## src/rtl/axis_pld_fifo.sv

```systemverilog
// First-word-fall-through FIFO for packed AXIS payload words; optional store-and-forward by packet.
// Write-to-output latency is one cycle. in_ready drops only when full, with no write-through.
module axis_pld_fifo #(
  parameter int WIDTH_TDATA = 32,
  parameter int WIDTH_TUSER = 0,
  parameter int WIDTH_TID   = 0,
  parameter int WIDTH_TKEEP = 0,
  parameter int DEPTH       = 16,
  parameter int PACKET_MODE = 0,
  localparam int PAYLOAD_WIDTH = WIDTH_TDATA + 1 + WIDTH_TUSER + WIDTH_TID + WIDTH_TKEEP,
  localparam int LAST_BIT      = WIDTH_TUSER + WIDTH_TID + WIDTH_TKEEP,
  localparam int AW            = $clog2(DEPTH)
) (
  input  logic                     aclk,
  input  logic                     aresetn,
  input  logic [PAYLOAD_WIDTH-1:0] in_payload,
  input  logic                     in_valid,
  output logic                     in_ready,
  output logic [PAYLOAD_WIDTH-1:0] out_payload,
  output logic                     out_valid,
  input  logic                     out_ready,
  output logic [AW:0]              level,
  output logic [AW:0]              pkt_count
);

  localparam logic [AW:0] FULL_LVL = (AW+1)'(DEPTH);

  logic [PAYLOAD_WIDTH-1:0] mem_q [DEPTH];
  logic [AW-1:0]            wr_ptr_q, wr_ptr_d;
  logic [AW-1:0]            rd_ptr_q, rd_ptr_d;
  logic [AW:0]              level_q, level_d;
  logic [AW:0]              pkt_q, pkt_d;
  logic                     drain_q, drain_d;
  logic                     rst_done_q;
  logic                     wr_en, rd_en, in_last, out_last;

  assign in_ready    = rst_done_q && (level_q != FULL_LVL);
  assign out_payload = mem_q[rd_ptr_q];
  assign wr_en       = in_valid && in_ready;
  assign rd_en       = out_valid && out_ready;
  assign in_last     = in_payload[LAST_BIT];
  assign out_last    = out_payload[LAST_BIT];
  assign level       = level_q;
  assign pkt_count   = pkt_q;

  generate
    if (PACKET_MODE != 0) begin : g_pkt
      // A full FIFO with no tail stored can never complete a packet, so it is released and drained.
      assign out_valid = (level_q != '0) &&
                         ((pkt_q != '0) || drain_q || (level_q == FULL_LVL));
    end else begin : g_plain
      assign out_valid = (level_q != '0);
    end
  endgenerate

  always_comb begin
    wr_ptr_d = wr_ptr_q;
    rd_ptr_d = rd_ptr_q;
    level_d  = level_q;
    pkt_d    = pkt_q;
    drain_d  = drain_q;
    if (wr_en) wr_ptr_d = wr_ptr_q + AW'(1);
    if (rd_en) rd_ptr_d = rd_ptr_q + AW'(1);
    case ({wr_en, rd_en})
      2'b10:   level_d = level_q + (AW+1)'(1);
      2'b01:   level_d = level_q - (AW+1)'(1);
      default: level_d = level_q;
    endcase
    case ({wr_en && in_last, rd_en && out_last})
      2'b10:   pkt_d = pkt_q + (AW+1)'(1);
      2'b01:   pkt_d = pkt_q - (AW+1)'(1);
      default: pkt_d = pkt_q;
    endcase
    if (rd_en) begin
      if (out_last)          drain_d = 1'b0;
      else if (pkt_q == '0)  drain_d = 1'b1;
    end
  end

  always_ff @(posedge aclk or negedge aresetn) begin
    if (!aresetn) begin
      wr_ptr_q   <= '0;
      rd_ptr_q   <= '0;
      level_q    <= '0;
      pkt_q      <= '0;
      drain_q    <= 1'b0;
      rst_done_q <= 1'b0;
    end else begin
      wr_ptr_q   <= wr_ptr_d;
      rd_ptr_q   <= rd_ptr_d;
      level_q    <= level_d;
      pkt_q      <= pkt_d;
      drain_q    <= drain_d;
      rst_done_q <= 1'b1;
    end
  end

  always_ff @(posedge aclk) begin
    if (wr_en) mem_q[wr_ptr_q] <= in_payload;
  end

endmodule

```

## config.mk

```make
export PLATFORM = ihp-sg13g2
export DESIGN_NAME = axis_pld_fifo
export DESIGN_NICKNAME = d
export VERILOG_FILES = /design/src/rtl/axis_pld_fifo.sv
export SDC_FILE = /design/constraint.sdc
export NUM_CORES = 1
export LEC_CHECK = 0
export ABC_AREA = 0
export BUFFER_PORTS_ARGS = -buffer_cell sg13g2_buf_1
export CAP_MARGIN = 5
export CORE_UTILIZATION = 42
export DETAILED_ROUTE_END_ITERATION = 8
export SYNTH_ARGS = -nofsm -noshare
export SYNTH_HDL_FRONTEND = slang
export SYNTH_SLANG_ARGS = --single-unit
```

## constraint.sdc

```tcl
create_clock -name aclk -period 2 [get_ports aclk]
set_clock_uncertainty 0.1 [all_clocks]
set_input_delay 0.2 -clock aclk [delete_from_list [all_inputs] [get_ports aclk]]
set_output_delay 0.2 -clock aclk [all_outputs]
set_load 0.005 [all_outputs]
```

**Word-level counts from Yosys, hierarchy flattened**

Memories as Yosys holds them, arrays and structs flattened.
Index checks and enable logic that the tools add are counted.

- Add/subtract/negate cells: 6
- Equal/unequal tests: 5
- Multiplexer cells: 4
- Reductions and logical operators: 8

Operator list:

| cell | count |
|---|---|
| 5-bit case mux with 2 select lines | 2 |
| 5-bit by 1-bit adder with 5-bit output (second input constant) | 2 |
| 5-bit by 1-bit subtractor with 5-bit output (second input constant) | 2 |
| 4-bit by 1-bit adder with 4-bit output (second input constant) | 2 |
| 1-bit logical AND | 5 |
| 5-bit != test (second input constant) | 1 |
| 5-bit nonzero test | 1 |
| 2-bit by 1-bit == test with 1-bit output (second input constant) | 2 |
| 2-bit == test (second input constant) | 2 |
| 2-bit nonzero test | 2 |
| 1-bit 2-to-1 mux | 2 |

- Flip-flop bits (word level): 19
- Bits in writable memories: 528
- Input port bits: 37
- Output and inout bits: 45
- Logic and storage cells: 29
- Memories kept: 1

Memories:

| memory | words | width | rd ports | clocked after memory_dff | wr ports | line | RTL |
|---|---|---|---|---|---|---|---|
| mem_q | 16 | 33 | 1 | 0 | 1 | 28 | `logic [PAYLOAD_WIDTH-1:0] mem_q [DEPTH];` |

**Depth between registers and ports, before layout**

Gate-level depths: netlist of the first run.

- Word-level depth: 6
- Depth in mapped cells: 11
- Mapped depth without buffers: 6

**Worst setup path after synthesis of the first run**

Ideal clock, no wire load.

- Kind: register to register
- From: register level_q[0], in the netlist level[0]
- To: memory mem_q[3][31] (netlist bit)
- Setup time: 123 ps
- Arrival time: 1307 ps
- Data required time: 1777 ps
- Slack: 470 ps
- Cell stages (with the launch flop): 12
- Path buffers: 5
- Period minus slack after synthesis: 1530 ps
- Path through: dfrbpq_1 > buf_16 > or3_2 > o21ai_1 > buf_8 > inv_8 > nand3_1 > buf_8 > nor4_2 > buf_8 > buf_16 > mux2_2

- Word-level cells in the longest chain between the ends: 5

RTL lines:

| item | line | RTL |
|---|---|---|
| start: declaration | 31 | `logic [AW:0] level_q, level_d;` |
| start signal: assignment | 91 | `level_q <= level_d;` |
| 5-bit != test | 37 | `assign in_ready = rst_done_q && (level_q != FULL_LVL);` |
| 1-bit logical AND | 37 |  |
| net in_ready | 18 | `output logic in_ready,` |
| 1-bit logical AND | 39 | `assign wr_en = in_valid && in_ready;` |
| 1-bit 2-to-1 mux | 99 | `if (wr_en) mem_q[wr_ptr_q] <= in_payload;` |
| 1-bit 2-to-1 mux (implied by the code) | 99 |  |
| end: declaration | 28 |  |

The timed path passes the listed nets, and every way through them passes these cells.

**Final worst setup path of the first run**

- From: register rd_ptr_q[0]
- To: output out_payload[28]

- Word-level cells in the longest chain between the ends: 1

RTL lines:

| item | line | RTL |
|---|---|---|
| start: declaration | 30 | `logic [AW-1:0] rd_ptr_q, rd_ptr_d;` |
| start signal: assignment | 90 | `rd_ptr_q <= rd_ptr_d;` |
| memory 16 x 33 bit | n/a |  |
| end: declaration | 19 | `output logic [PAYLOAD_WIDTH-1:0] out_payload,` |

No other way between the ends.

==> results of run 1 <==
==> Yosys cell counts, types with 7 or more instances <==
master                count  area (sq um)
sg13g2_buf_1             60         435.5
sg13g2_buf_16            10         453.6
sg13g2_buf_2             15         136.1
sg13g2_buf_4             39         566.1
sg13g2_buf_8             50          1179
sg13g2_dfrbpq_1         547         26800
sg13g2_dlygate4sd2_1     15         217.7
sg13g2_mux2_1           519          9417
sg13g2_mux2_2            18         359.3
sg13g2_mux4_1           162          6173
sg13g2_nand2_1           15         108.9
sg13g2_nand2b_1           7         63.50
sg13g2_nand3_1            8         72.58
sg13g2_nor2_1             9         65.32
sg13g2_o21ai_1           12         108.9
sg13g2_xnor2_1           14         203.2
==> worst reg2reg max path, stage delays in order (launching register included) <==
cell and delay (ns):
sg13g2_dfrbpq_1 0.23, sg13g2_or3_2 0.14, sg13g2_o21ai_1 0.12, sg13g2_buf_1 0.15, sg13g2_inv_8 0.04, sg13g2_nand3_1 0.10, sg13g2_nor2_1 0.25, sg13g2_buf_8 0.16
sg13g2_buf_2 0.22, sg13g2_mux2_1 0.21
==> placed cells by master (no fill, tap or decap), types with 2 or more instances in the layout <==
| cell | instances |
|---|---|
| sg13g2_buf_2 | 61 |
| sg13g2_nor4_2 | 2 |
| sg13g2_dfrbpq_1 | 546 |
| sg13g2_mux2_1 | 519 |
| sg13g2_a21oi_1 | 2 |
| sg13g2_nor2_2 | 4 |
| sg13g2_inv_1 | 5 |
| sg13g2_buf_8 | 30 |
| sg13g2_and2_1 | 2 |
| sg13g2_buf_1 | 213 |
| sg13g2_nand3_1 | 8 |
| sg13g2_mux2_2 | 18 |
| sg13g2_buf_4 | 28 |
| sg13g2_mux4_1 | 162 |
| sg13g2_nor2_1 | 8 |
| sg13g2_tiehi | 529 |
| sg13g2_o21ai_1 | 12 |
| sg13g2_xnor2_1 | 14 |
| sg13g2_nand4_1 | 5 |
| sg13g2_buf_16 | 99 |
| sg13g2_nand2_2 | 2 |
| sg13g2_xor2_1 | 5 |
| sg13g2_nor3_1 | 5 |
| sg13g2_nand2b_1 | 7 |
| sg13g2_nand2_1 | 14 |
| sg13g2_dlygate4sd3_1 | 30 |
==> logic make-up (layout without fill, tap and decap cells) <==
kind of cell	after synthesis	count (layout)	share of synthesized area [%]
muxes	699	699	34.08
and+or+nand+nor	64	64	1.272
buffers and inverters	196	468	6.499
other	1	529	0.01551
xor gates and xnor gates	19	19	0.5894
DFF	547	547	57.27
AOI/OAI and AO/OA	14	14	0.2714
==> worst max path at each step <==
stage | cells past startpoint | slack [ns] | to | from
2_1_floorplan | 11 | 0.47 | mem_q[3][31] | level[0]
3_3_place_gp | 7 | -0.50 | mem_q[8][7] | in_valid
3_5_place_dp | 5 | -0.46 | mem_q[8][8] | level[2]
4_1_cts | 5 | -0.002 | out_payload[28] | rd_ptr_q[0]
5_1_grt | 5 | -0.01 | out_payload[28] | rd_ptr_q[0]
6_report | 5 | 0.14 | out_payload[28] | rd_ptr_q[0]
==> routing by layer <==
metal	global-route usage (%)	wire length (microns)
Metal2	19.40	45290
Metal5	0	0
Metal4	0.1483	1141
Metal3	13.00	36870
==> state kept, by name, indices dropped and copies added, names as in the netlist <==
signal,flops
level,5
mem_q,528
pkt_count,5
rd_ptr_q,4
rst_done_q,1
wr_ptr_q,4
==> metrics by stage <==
stage	cell area [sq um]	utilization (%)	hold WS [ns]	TNS [ns]	instances
6_report	55850	50.98	0.04138	0	2340
5_1_grt	55850	50.98	0.002780	-0.01843	2340
4_1_cts	55680	50.82	0.006632	-0.002235	2335
3_5_place_dp	50630	46.22	0.1816	-12.82	2206
3_3_place_gp	50630	46.22	0.1749	-13.82	2206
2_1_floorplan	50620	-	0.1678	0	2068
==> layout make-up <==
cell class                      instances  area (sq um)
Timing Repair Buffer                  363          3749
Fill cell                            5654         53700
Multi-Input combinational cell        796         16960
Clock buffer                           98          4445
Sequential cell                       547         26800
Tie cell                              529          3839
Inverter                                7         52.62
==> repair_timing <==
item,CTS,global route
hold buffers,30,0
pin swaps,0,1
setup endpoints to repair,65,62
hold endpoints to repair,67,0
resized for setup,17,26
setup buffers,1,6
==> power by group through the flow <==
stage	clock network [mW]	registers [mW]	logic [mW]
final	10.5	24.1	11.6
after global routing	11.0	24.5	12.5
after CTS	10.6	24.1	11.7
after detailed placement	0	24.2	11.5
after global placement	0	24.0	11.3
after floorplan	0	23.3	9.35
==> summary.md, run 1 <==
| Metric | Value |
|---|---|
| Status | finished with violations |
| Violated checks | fanout limit |
| TritonCTS clock tree | built |
| Count of inserted tapcells | 0 |
| Final hold vios | 0 |
| Min-Delay Startpoint | in_payload[29] |
| Die Area | 136000 sq um |
| Placeable core area | 109600 sq um |
| Maximum Capacitance Violations | 0 |
| Pin count of the biggest net entering global routing | 17 |
| Flop and latch count out of synthesis | 547 |
| Critical Path Slowest Stage Cell | sg13g2_dfrbpq_2 |
| Reg2Reg Launch Point | level[2] |
| Drt first pass iters | 4 |
| Transition time at the pin with the least slew margin | 0.6741 ns |
| Global-route usage over all layers | 7.987% |
| Cell area after synthesis | 46790 sq um |
| Net switching power figure | 9.323 mW |
| Hold Crit Endpoint | mem_q[7][29] |
| Total number of vias | 13983 |
| P per Cell Area | 827.0 nW/um^2 |
| Data required, critical path | 1.70 ns |
| Number of unique standard cell types used by synthesis | 35 |
| Fraction of layout instances using a drive strength above 1 | 10.68% |
| Top cell family by delay on the critical path | multiplexers |
| Remaining Overflow, GRT | 0 |
| Average cell area after synthesis | 30.38 sq um |
| Number of nets still failing antenna checks after routing | 0 |
| Slack of the worst reg-to-reg path | 0.17 ns |
| Top FF cell, synth | sg13g2_dfrbpq_1 |
| Mean number of vias per cell | 5.976 |
| Clock share of power | 22.8% |
| RSZ-0062 raised after global routing | yes |
| Seq/Total Area, Yosys | 57.27% |
| WP data arrival | 1.56 ns |
| Largest vdd supply drop | 10.01 mV |
| H-Tree Level Count | 4 |
| Max-slew headroom | 73.12% |
| Count of pins over their slew limit | 0 |
| Clock Latency Late Sink | 0.34 ns |
| Capturing element type of the critical path | output port |
| Area growth from synthesis to final layout | 19.36% |
| Final worst path period share | 92.94% |
| Length in cells of the worst reg-to-reg path | 9 |
| Final-stage net count | 2367 |
| Post-place setup slack | -0.4637 ns |
| DR DRC count | 0 |
| Top achievable clock speed | 0.5380 GHz |
| WL/cell | 35.60 microns |
| Cells after synthesis | 1540 |
| Min-Delay Path Depth | 2 |
| Warning count from the yosys run | 1 |
| Internal cell power | 36.86 mW |
| Effective utilization at floorplan | 42.71% |
| Die Ht | 368.8 microns |
| Shortest period the worst path allows | 1.859 ns |
| Via count of the first global-routing pass | 15731 |
| Number of buffers on the longest clock path | 3 |
| Reg-to-reg endpoint | mem_q[14][20] |
| Number of setup violations in the final report | 0 |
| Standby leakage power | 3786 nW |
| HP Class | in -> reg |
| Portion of total power attributed to sequential cells | 52.1% |
| Critical-path cell list | buf_4 > buf_4 > mux4_1 > mux4_1 > buf_1 |
| Count of inserted antenna diode cells | 0 |
| Critical Path Fanout Max | 8 |
| Last weighted congestion value of the routability-driven placer | 0.4582 |
| DRC violation total after the first TritonRoute iteration | 601 |
| Number of buffers created by CTS | 86 |
| Clk sinks | 547 |
| Part of the total power dissipated in combinational logic | 25.1% |
| Number of antenna violations at the first check in global routing | 0 |
| Sum of routed wire length over all layers | 83300 microns |
| Clock tree root driver cell | sg13g2_buf_16 |
| Switching share of power | 20.18% |
| Final worst slack | 0.1413 ns |
| Category of the worst setup path launch point | flip-flop |
| Critical path's largest stage delay | 0.28 ns |
| Total of buffers placed on input and output ports | 81 |
| Clock-pin slew on the worst setup and hold paths | 0.02 ns |
| First-pass GRT wire length | 124700 microns |
| PnR Total Power | 46.19 mW |
| Max-fanout violation count | 1 |
| Floorplan die width | 368.8 microns |
| Crit path buffers/inverters | 3 |
| FP Rows | 87 |
| Class of the most critical setup path | reg -> out |
| Final HPWL DP | 61630 microns |
| Io pins | 82 |
No activity file was read; power rests on OpenSTA's default activity.
==> run 2: changes to the inputs <==
==> constraint.sdc (replaced) <==
create_clock -name aclk -period 1.8 [get_ports aclk]
set_clock_uncertainty 0.1 [all_clocks]
set_input_delay 0.18 -clock aclk [delete_from_list [all_inputs] [get_ports aclk]]
set_output_delay 0.18 -clock aclk [all_outputs]
set_load 0.005 [all_outputs]
==> summary.md, run 2 (same netlist as run 1, synthesis figures left out) <==
| Metric | Value |
|---|---|
| Category of the worst setup path launch point | flip-flop |
| Max-fanout violation count | 1 |
| Class of the most critical setup path | reg -> out |
| Fraction of layout instances using a drive strength above 1 | 11.97% |
| Die Ht | 368.8 microns |
| DRC violation total after the first TritonRoute iteration | 536 |
| Metal3 routed wirelength | 36650 microns |
| Max-slew headroom | 83.00% |
| Maximum Capacitance Violations | 0 |
| Net switching power figure | 10.43 mW |
| Sequential cell area in the final layout | 26800 sq um |
| Number of antenna violations at the first check in global routing | 0 |
| Clock tree root driver cell | sg13g2_buf_16 |
| Part of the total power dissipated in combinational logic | 26.6% |
| Count of pins over their slew limit | 0 |
| Violated checks | fanout limit |
| Shortest period the worst path allows | 1.745 ns |
| Number of nets still failing antenna checks after routing | 0 |
| Total area of multi-input combinational cells | 16950 sq um |
| Top cell family by delay on the critical path | multiplexers |
| Most flops, register | mem_q |
| Switching share of power | 19.98% |
| P per Cell Area | 917.4 nW/um^2 |
| Final-stage net count | 2375 |
| Final worst path period share | 96.93% |
| Length in cells of the worst reg-to-reg path | 10 |
| Drt first pass iters | 4 |
| RSZ-0062 raised after global routing | yes |
| Global-route usage over all layers | 7.853% |
| Sum of routed wire length over all layers | 81910 microns |
| Critical-path cell list | buf_8 > buf_8 > buf_8 > mux4_1 > mux4_1 > buf_1 |
| Cell repeated most along the worst path | sg13g2_buf_8 |
| Count of inserted tapcells | 0 |
| Critical Path Fanout Max | 8 |
| Internal cell power | 41.76 mW |
| Area growth from synthesis to final layout | 21.58% |
| Clock Latency Late Sink | 0.33 ns |
| Status | finished with violations |
| Clk sinks | 547 |
| Data required, critical path | 1.52 ns |
| Number of buffers created by CTS | 86 |
| Number of buffers on the longest clock path | 3 |
| FP Rows | 87 |
| Critical path's largest stage delay | 0.24 ns |
| Reg-to-reg endpoint | mem_q[2][9] |
| WL/cell | 34.88 microns |
| Transition time at the pin with the least slew margin | 0.4262 ns |
| Slack of the worst reg-to-reg path | 0.15 ns |
| Effective utilization at floorplan | 42.71% |
| Largest vdd supply drop | 8.777 mV |
| Total number of vias | 13874 |
| Die Area | 136000 sq um |
| H-Tree Level Count | 4 |
| Floorplan die width | 368.8 microns |
| Final total negative setup slack | 0 ns |
| Standby leakage power | 3760 nW |
| Reg2Reg Launch Point | level[2] |
| Via count of the first global-routing pass | 15660 |
| WP data arrival | 1.46 ns |
| Fillcell total | 5558 |
| Metal4 routed wirelength | 620 microns |
| Most common cell after layout, fill and taps aside | sg13g2_dfrbpq_1 |
| TritonCTS clock tree | built |
| Last weighted congestion value of the routability-driven placer | 0.4629 |
| Total of buffers placed on input and output ports | 81 |
| Final HPWL DP | 59760 microns |
| Clock-pin slew on the worst setup and hold paths | 0.02 ns |
| Clock share of power | 22.4% |
| Crit path buffers/inverters | 4 |
| HP Class | in -> async |
| Number of setup violations in the final report | 0 |
| Pin count of the biggest net entering global routing | 17 |
| Remaining Overflow, GRT | 0 |
| Top achievable clock speed | 0.5732 GHz |
| Portion of total power attributed to sequential cells | 51.0% |
| Mean number of vias per cell | 5.909 |
| Final hold vios | 0 |
| Count of inserted antenna diode cells | 0 |
| Worst slack on hold paths | 0.04002 ns |
| Critical Path Slowest Stage Cell | sg13g2_dfrbpq_2 |
| Capturing element type of the critical path | output port |
| DRT Metal2 WL | 44640 microns |
| DR DRC count | 0 |
| Placeable core area | 109600 sq um |
| First-pass GRT wire length | 122800 microns |
| Io pins | 82 |
| Commonest cells after routing, fill and taps aside | 544 x sg13g2_dfrbpq_1, 529 x sg13g2_tiehi, 519 x sg13g2_mux2_1 |
| Flip-flop count of the largest register, all copies and words added | 528 |
run 2: per-layer routing:
metal   vias up  global-route usage, %  share of wire (%)
Metal4        0                0.04324               0.76
Metal3       62                  12.98                 45
Metal1     7377                      -                  -
Metal5        -                      0                  0
Metal2     6435                  18.93                 54
run 2: worst max-delay path by stage:
stage                      end         from  slack, ns  cells after the start
6_report       out_payload[31]  rd_ptr_q[0]       0.06                      6
5_1_grt        out_payload[32]  rd_ptr_q[0]      -0.08                      5
4_1_cts        out_payload[32]  rd_ptr_q[1]      -0.04                      6
3_5_place_dp      mem_q[2][14]     level[2]      -0.22                      9
3_3_place_gp      mem_q[3][17]     level[2]      -0.18                      7
2_1_floorplan     mem_q[3][31]     level[0]       0.27                     11
run 2: per-stage QoR:
step / total power, mW / cell area (sq um) / instances / setup WS, ns / util, %
2_1_floorplan: 36.26 / 50620 / 2068 / 0.2701 / -
3_3_place_gp: 39.41 / 50920 / 2199 / -0.1767 / 46.49
3_5_place_dp: 39.72 / 50930 / 2200 / -0.2223 / 46.49
4_1_cts: 51.84 / 56250 / 2336 / -0.04356 / 51.34
5_1_grt: 54.16 / 56890 / 2348 / -0.08399 / 51.93
6_report: 52.19 / 56890 / 2348 / 0.05531 / 51.93
run 2: area by class of cell:
cell class              count  share of cell area (%)
flip-flops and latches    547                   47.12
multi-input cells         796                   29.79
repair buffers            371                   8.439
clock buffers              98                   7.814
tie cells                 529                   6.749
inverters                   7                 0.09250
run 2: timing repair:
action | 4_1_cts | 5_1_grt
endpoints found under the setup margin | 106 | 61
resized for setup | 48 | 54
setup buffers | 9 | 13
pin swaps | 3 | 1
hold buffers | 29 | 0
hold endpoints to repair | 83 | 0
run 2: power by group through the flow:
stage	combinational, mW	sequential [mW]	clock (mW)
finish	13.9	26.6	11.7
global placement	12.8	26.6	0
CTS	13.4	26.6	11.8
global route	14.9	27.0	12.2
detailed placement	13.0	26.8	0
floorplan	10.4	25.9	0
==> run 3: changes to the inputs <==
--- a/config.mk
+++ b/config.mk
@@ -8,8 +8,10 @@
 export ABC_AREA = 0
 export BUFFER_PORTS_ARGS = -buffer_cell sg13g2_buf_1
 export CAP_MARGIN = 5
+export CORE_MARGIN = 20
 export CORE_UTILIZATION = 42
 export DETAILED_ROUTE_END_ITERATION = 8
+export SLEW_MARGIN = 5
 export SYNTH_ARGS = -nofsm -noshare
 export SYNTH_HDL_FRONTEND = slang
 export SYNTH_SLANG_ARGS = --single-unit
==> summary.md, run 3 (same netlist as run 1, synthesis figures left out) <==
| Metric | Value |
|---|---|
| DRC violation total after the first TritonRoute iteration | 578 |
| Min-Delay Path Depth | 2 |
| Remaining Overflow, GRT | 0 |
| Die Area | 139700 sq um |
| Reg-to-reg endpoint | mem_q[0][14] |
| Status | finished with violations |
| Fraction of layout instances using a drive strength above 1 | 11.37% |
| Shortest period the worst path allows | 1.700 ns |
| Crit path buffers/inverters | 2 |
| Number of buffers on the longest clock path | 3 |
| Commonest cells after routing, fill and taps aside | 546 x sg13g2_dfrbpq_1, 529 x sg13g2_tiehi, 519 x sg13g2_mux2_1 |
| Sum of routed wire length over all layers | 82130 microns |
| Largest vdd supply drop | 37.98 mV |
| Transition time at the pin with the least slew margin | 0.4602 ns |
| Top achievable clock speed | 0.5882 GHz |
| Flip-flop count of the largest register, all copies and words added | 528 |
| Placeable core area | 109700 sq um |
| Number of nets still failing antenna checks after routing | 0 |
| Final worst path period share | 94.45% |
| Total area of multi-input combinational cells | 16950 sq um |
| RSZ-0062 raised after global routing | yes |
| First-pass GRT wire length | 123300 microns |
| H-Tree Level Count | 4 |
| Most common cell after layout, fill and taps aside | sg13g2_dfrbpq_1 |
| Drt first pass iters | 4 |
| Maximum Capacitance Violations | 0 |
| Final instance count without filler cells | 2341 |
| Pin count of the biggest net entering global routing | 17 |
| Final core utilization | 51.42% |
| Final hold vios | 0 |
| Max-fanout violation count | 1 |
| Clock-pin slew on the worst setup and hold paths | 0.02 ns |
| Category of the worst setup path launch point | flip-flop |
| TritonCTS clock tree | built |
| Count of inserted tapcells | 0 |
| FP Rows | 87 |
| Global-route usage over all layers | 7.747% |
| WL/cell | 35.08 microns |
| Data required, critical path | 1.92 ns |
| Critical-path cell list | or3_2 > o21ai_1 > buf_1 > nor3_2 > nand2_1 > buf_2 > mux2_1 |
| Via count of the first global-routing pass | 15610 |
| Number of setup violations in the final report | 0 |
| DR DRC count | 0 |
| Critical Path Fanout Max | 8 |
| Metal3 routed wirelength | 36200 microns |
| Critical Path Slowest Stage Cell | sg13g2_nand2_1 |
| Worst slack on hold paths | 0.04073 ns |
| Mean number of vias per cell | 5.912 |
| Last weighted congestion value of the routability-driven placer | 0.4741 |
| Critical path's largest stage delay | 0.41 ns |
| Min-Delay Startpoint | in_payload[23] |
| Slack of the worst reg-to-reg path | 0.1 ns |
| Floorplan die width | 373.8 microns |
| Standby leakage power | 3792 nW |
| Metal4 routed wirelength | 803 microns |
| Final total negative setup slack | 0 ns |
| Sequential cell area in the final layout | 26800 sq um |
| Placed cells | 2208 |
| Clock tree root driver cell | sg13g2_buf_16 |
| Die Ht | 373.8 microns |
| Length in cells of the worst reg-to-reg path | 7 |
| WP data arrival | 1.82 ns |
| Clk sinks | 547 |
| HP Class | in -> reg |
| Capturing element type of the critical path | flip-flop |
| Number of buffers created by CTS | 86 |
| Final-stage net count | 2367 |
| Total of buffers placed on input and output ports | 81 |
| Class of the most critical setup path | reg -> reg |
| Hold Crit Endpoint | mem_q[2][23] |
| Final HPWL DP | 60760 microns |
| Effective utilization at floorplan | 42.65% |
| Total number of vias | 13840 |
| Fillcell total | 5579 |
| Area growth from synthesis to final layout | 20.55% |
| Top cell family by delay on the critical path | simple AND/OR/NAND/NOR gates |
| Most flops, register | mem_q |
| Max-slew headroom | 81.65% |
| P per Cell Area | 918.5 nW/um^2 |
| Clock Latency Late Sink | 0.34 ns |
| Reg2Reg Launch Point | level[2] |
| DRT Metal2 WL | 45130 microns |
| Count of pins over their slew limit | 0 |
| Violated checks | fanout limit |
| Io pins | 82 |
| Number of antenna violations at the first check in global routing | 1 |
-- run 3: cell types whose count changed in the layout (fill, tap and decap cells not counted) --
cell / change
sg13g2_antennanp: +1
sg13g2_buf_1: +4
sg13g2_buf_16: -6
sg13g2_buf_2: +4
sg13g2_buf_4: +3
sg13g2_buf_8: -15
sg13g2_dfrbpq_1: +2
sg13g2_dfrbpq_2: -2
sg13g2_dlygate4sd3_1: +2
sg13g2_nand2_1: -1
sg13g2_nand2_2: +1
-- run 3: per-stage QoR --
stage	setup slack (ns)	total power, mW	cell area, sq um
finish	0.09994	51.81	56410
global route	-0.03062	53.85	56410
CTS	0.001919	51.85	56090
detailed placement	0.08602	39.70	50780
global placement	0.1049	39.40	50780
floorplan	0.2701	36.26	50620
-- run 3: timing repair --
| item | 4_1_cts | 5_1_grt |
|---|---|---|
| resized for setup | 52 | 35 |
| pin swaps | 0 | 1 |
| setup buffers | 0 | 3 |
| endpoints found under the hold margin | 79 | 0 |
| hold buffers | 31 | 0 |
| setup endpoints to repair | 33 | 62 |
-- run 3: worst register-to-register path, stage delays in order (launching register included) --
cell             delay [ns]
sg13g2_dfrbpq_1        0.18
sg13g2_or3_2           0.10
sg13g2_o21ai_1         0.08
sg13g2_buf_1           0.17
sg13g2_nor3_2          0.14
sg13g2_nand2_1         0.41
sg13g2_buf_2           0.24
sg13g2_mux2_1          0.15
-- run 3: cell type report --
cell class	instances	area share, %
antenna	1	0.009650
clock buffer	98	7.881
inverter	7	0.09328
multi-input combinational	796	30.05
sequential	547	47.51
tie	529	6.806
timing repair buffer	363	7.652
-- run 3: where the power goes --
group	internal [mW]	switching (mW)	total [mW]
logic	9.00	4.52	13.5
clock network	7.90	3.76	11.7
registers	24.6	2.07	26.6
total	41.5	10.3	51.8
-- run 3: worst max-delay path by stage --
stage                            to  depth (start not counted)         from
floorplan              mem_q[3][31]                         11     level[0]
global placement       mem_q[7][16]                          9     level[0]
detailed placement     mem_q[7][20]                          9     level[2]
CTS                 out_payload[16]                          6  rd_ptr_q[1]
global route         out_payload[8]                          6  rd_ptr_q[0]
finish                 mem_q[0][14]                          7     level[2]
-- run 3: metal layers --
| metal | GRT usage, % | vias up | share of wire [%] |
|---|---|---|---|
| Metal4 | 0.01207 | 0 | 0.98 |
| Metal2 | 19.21 | 6409 | 55 |
| Metal3 | 12.41 | 87 | 44 |
| Metal5 | 0 | - | 0 |
| Metal1 | - | 7344 | - |
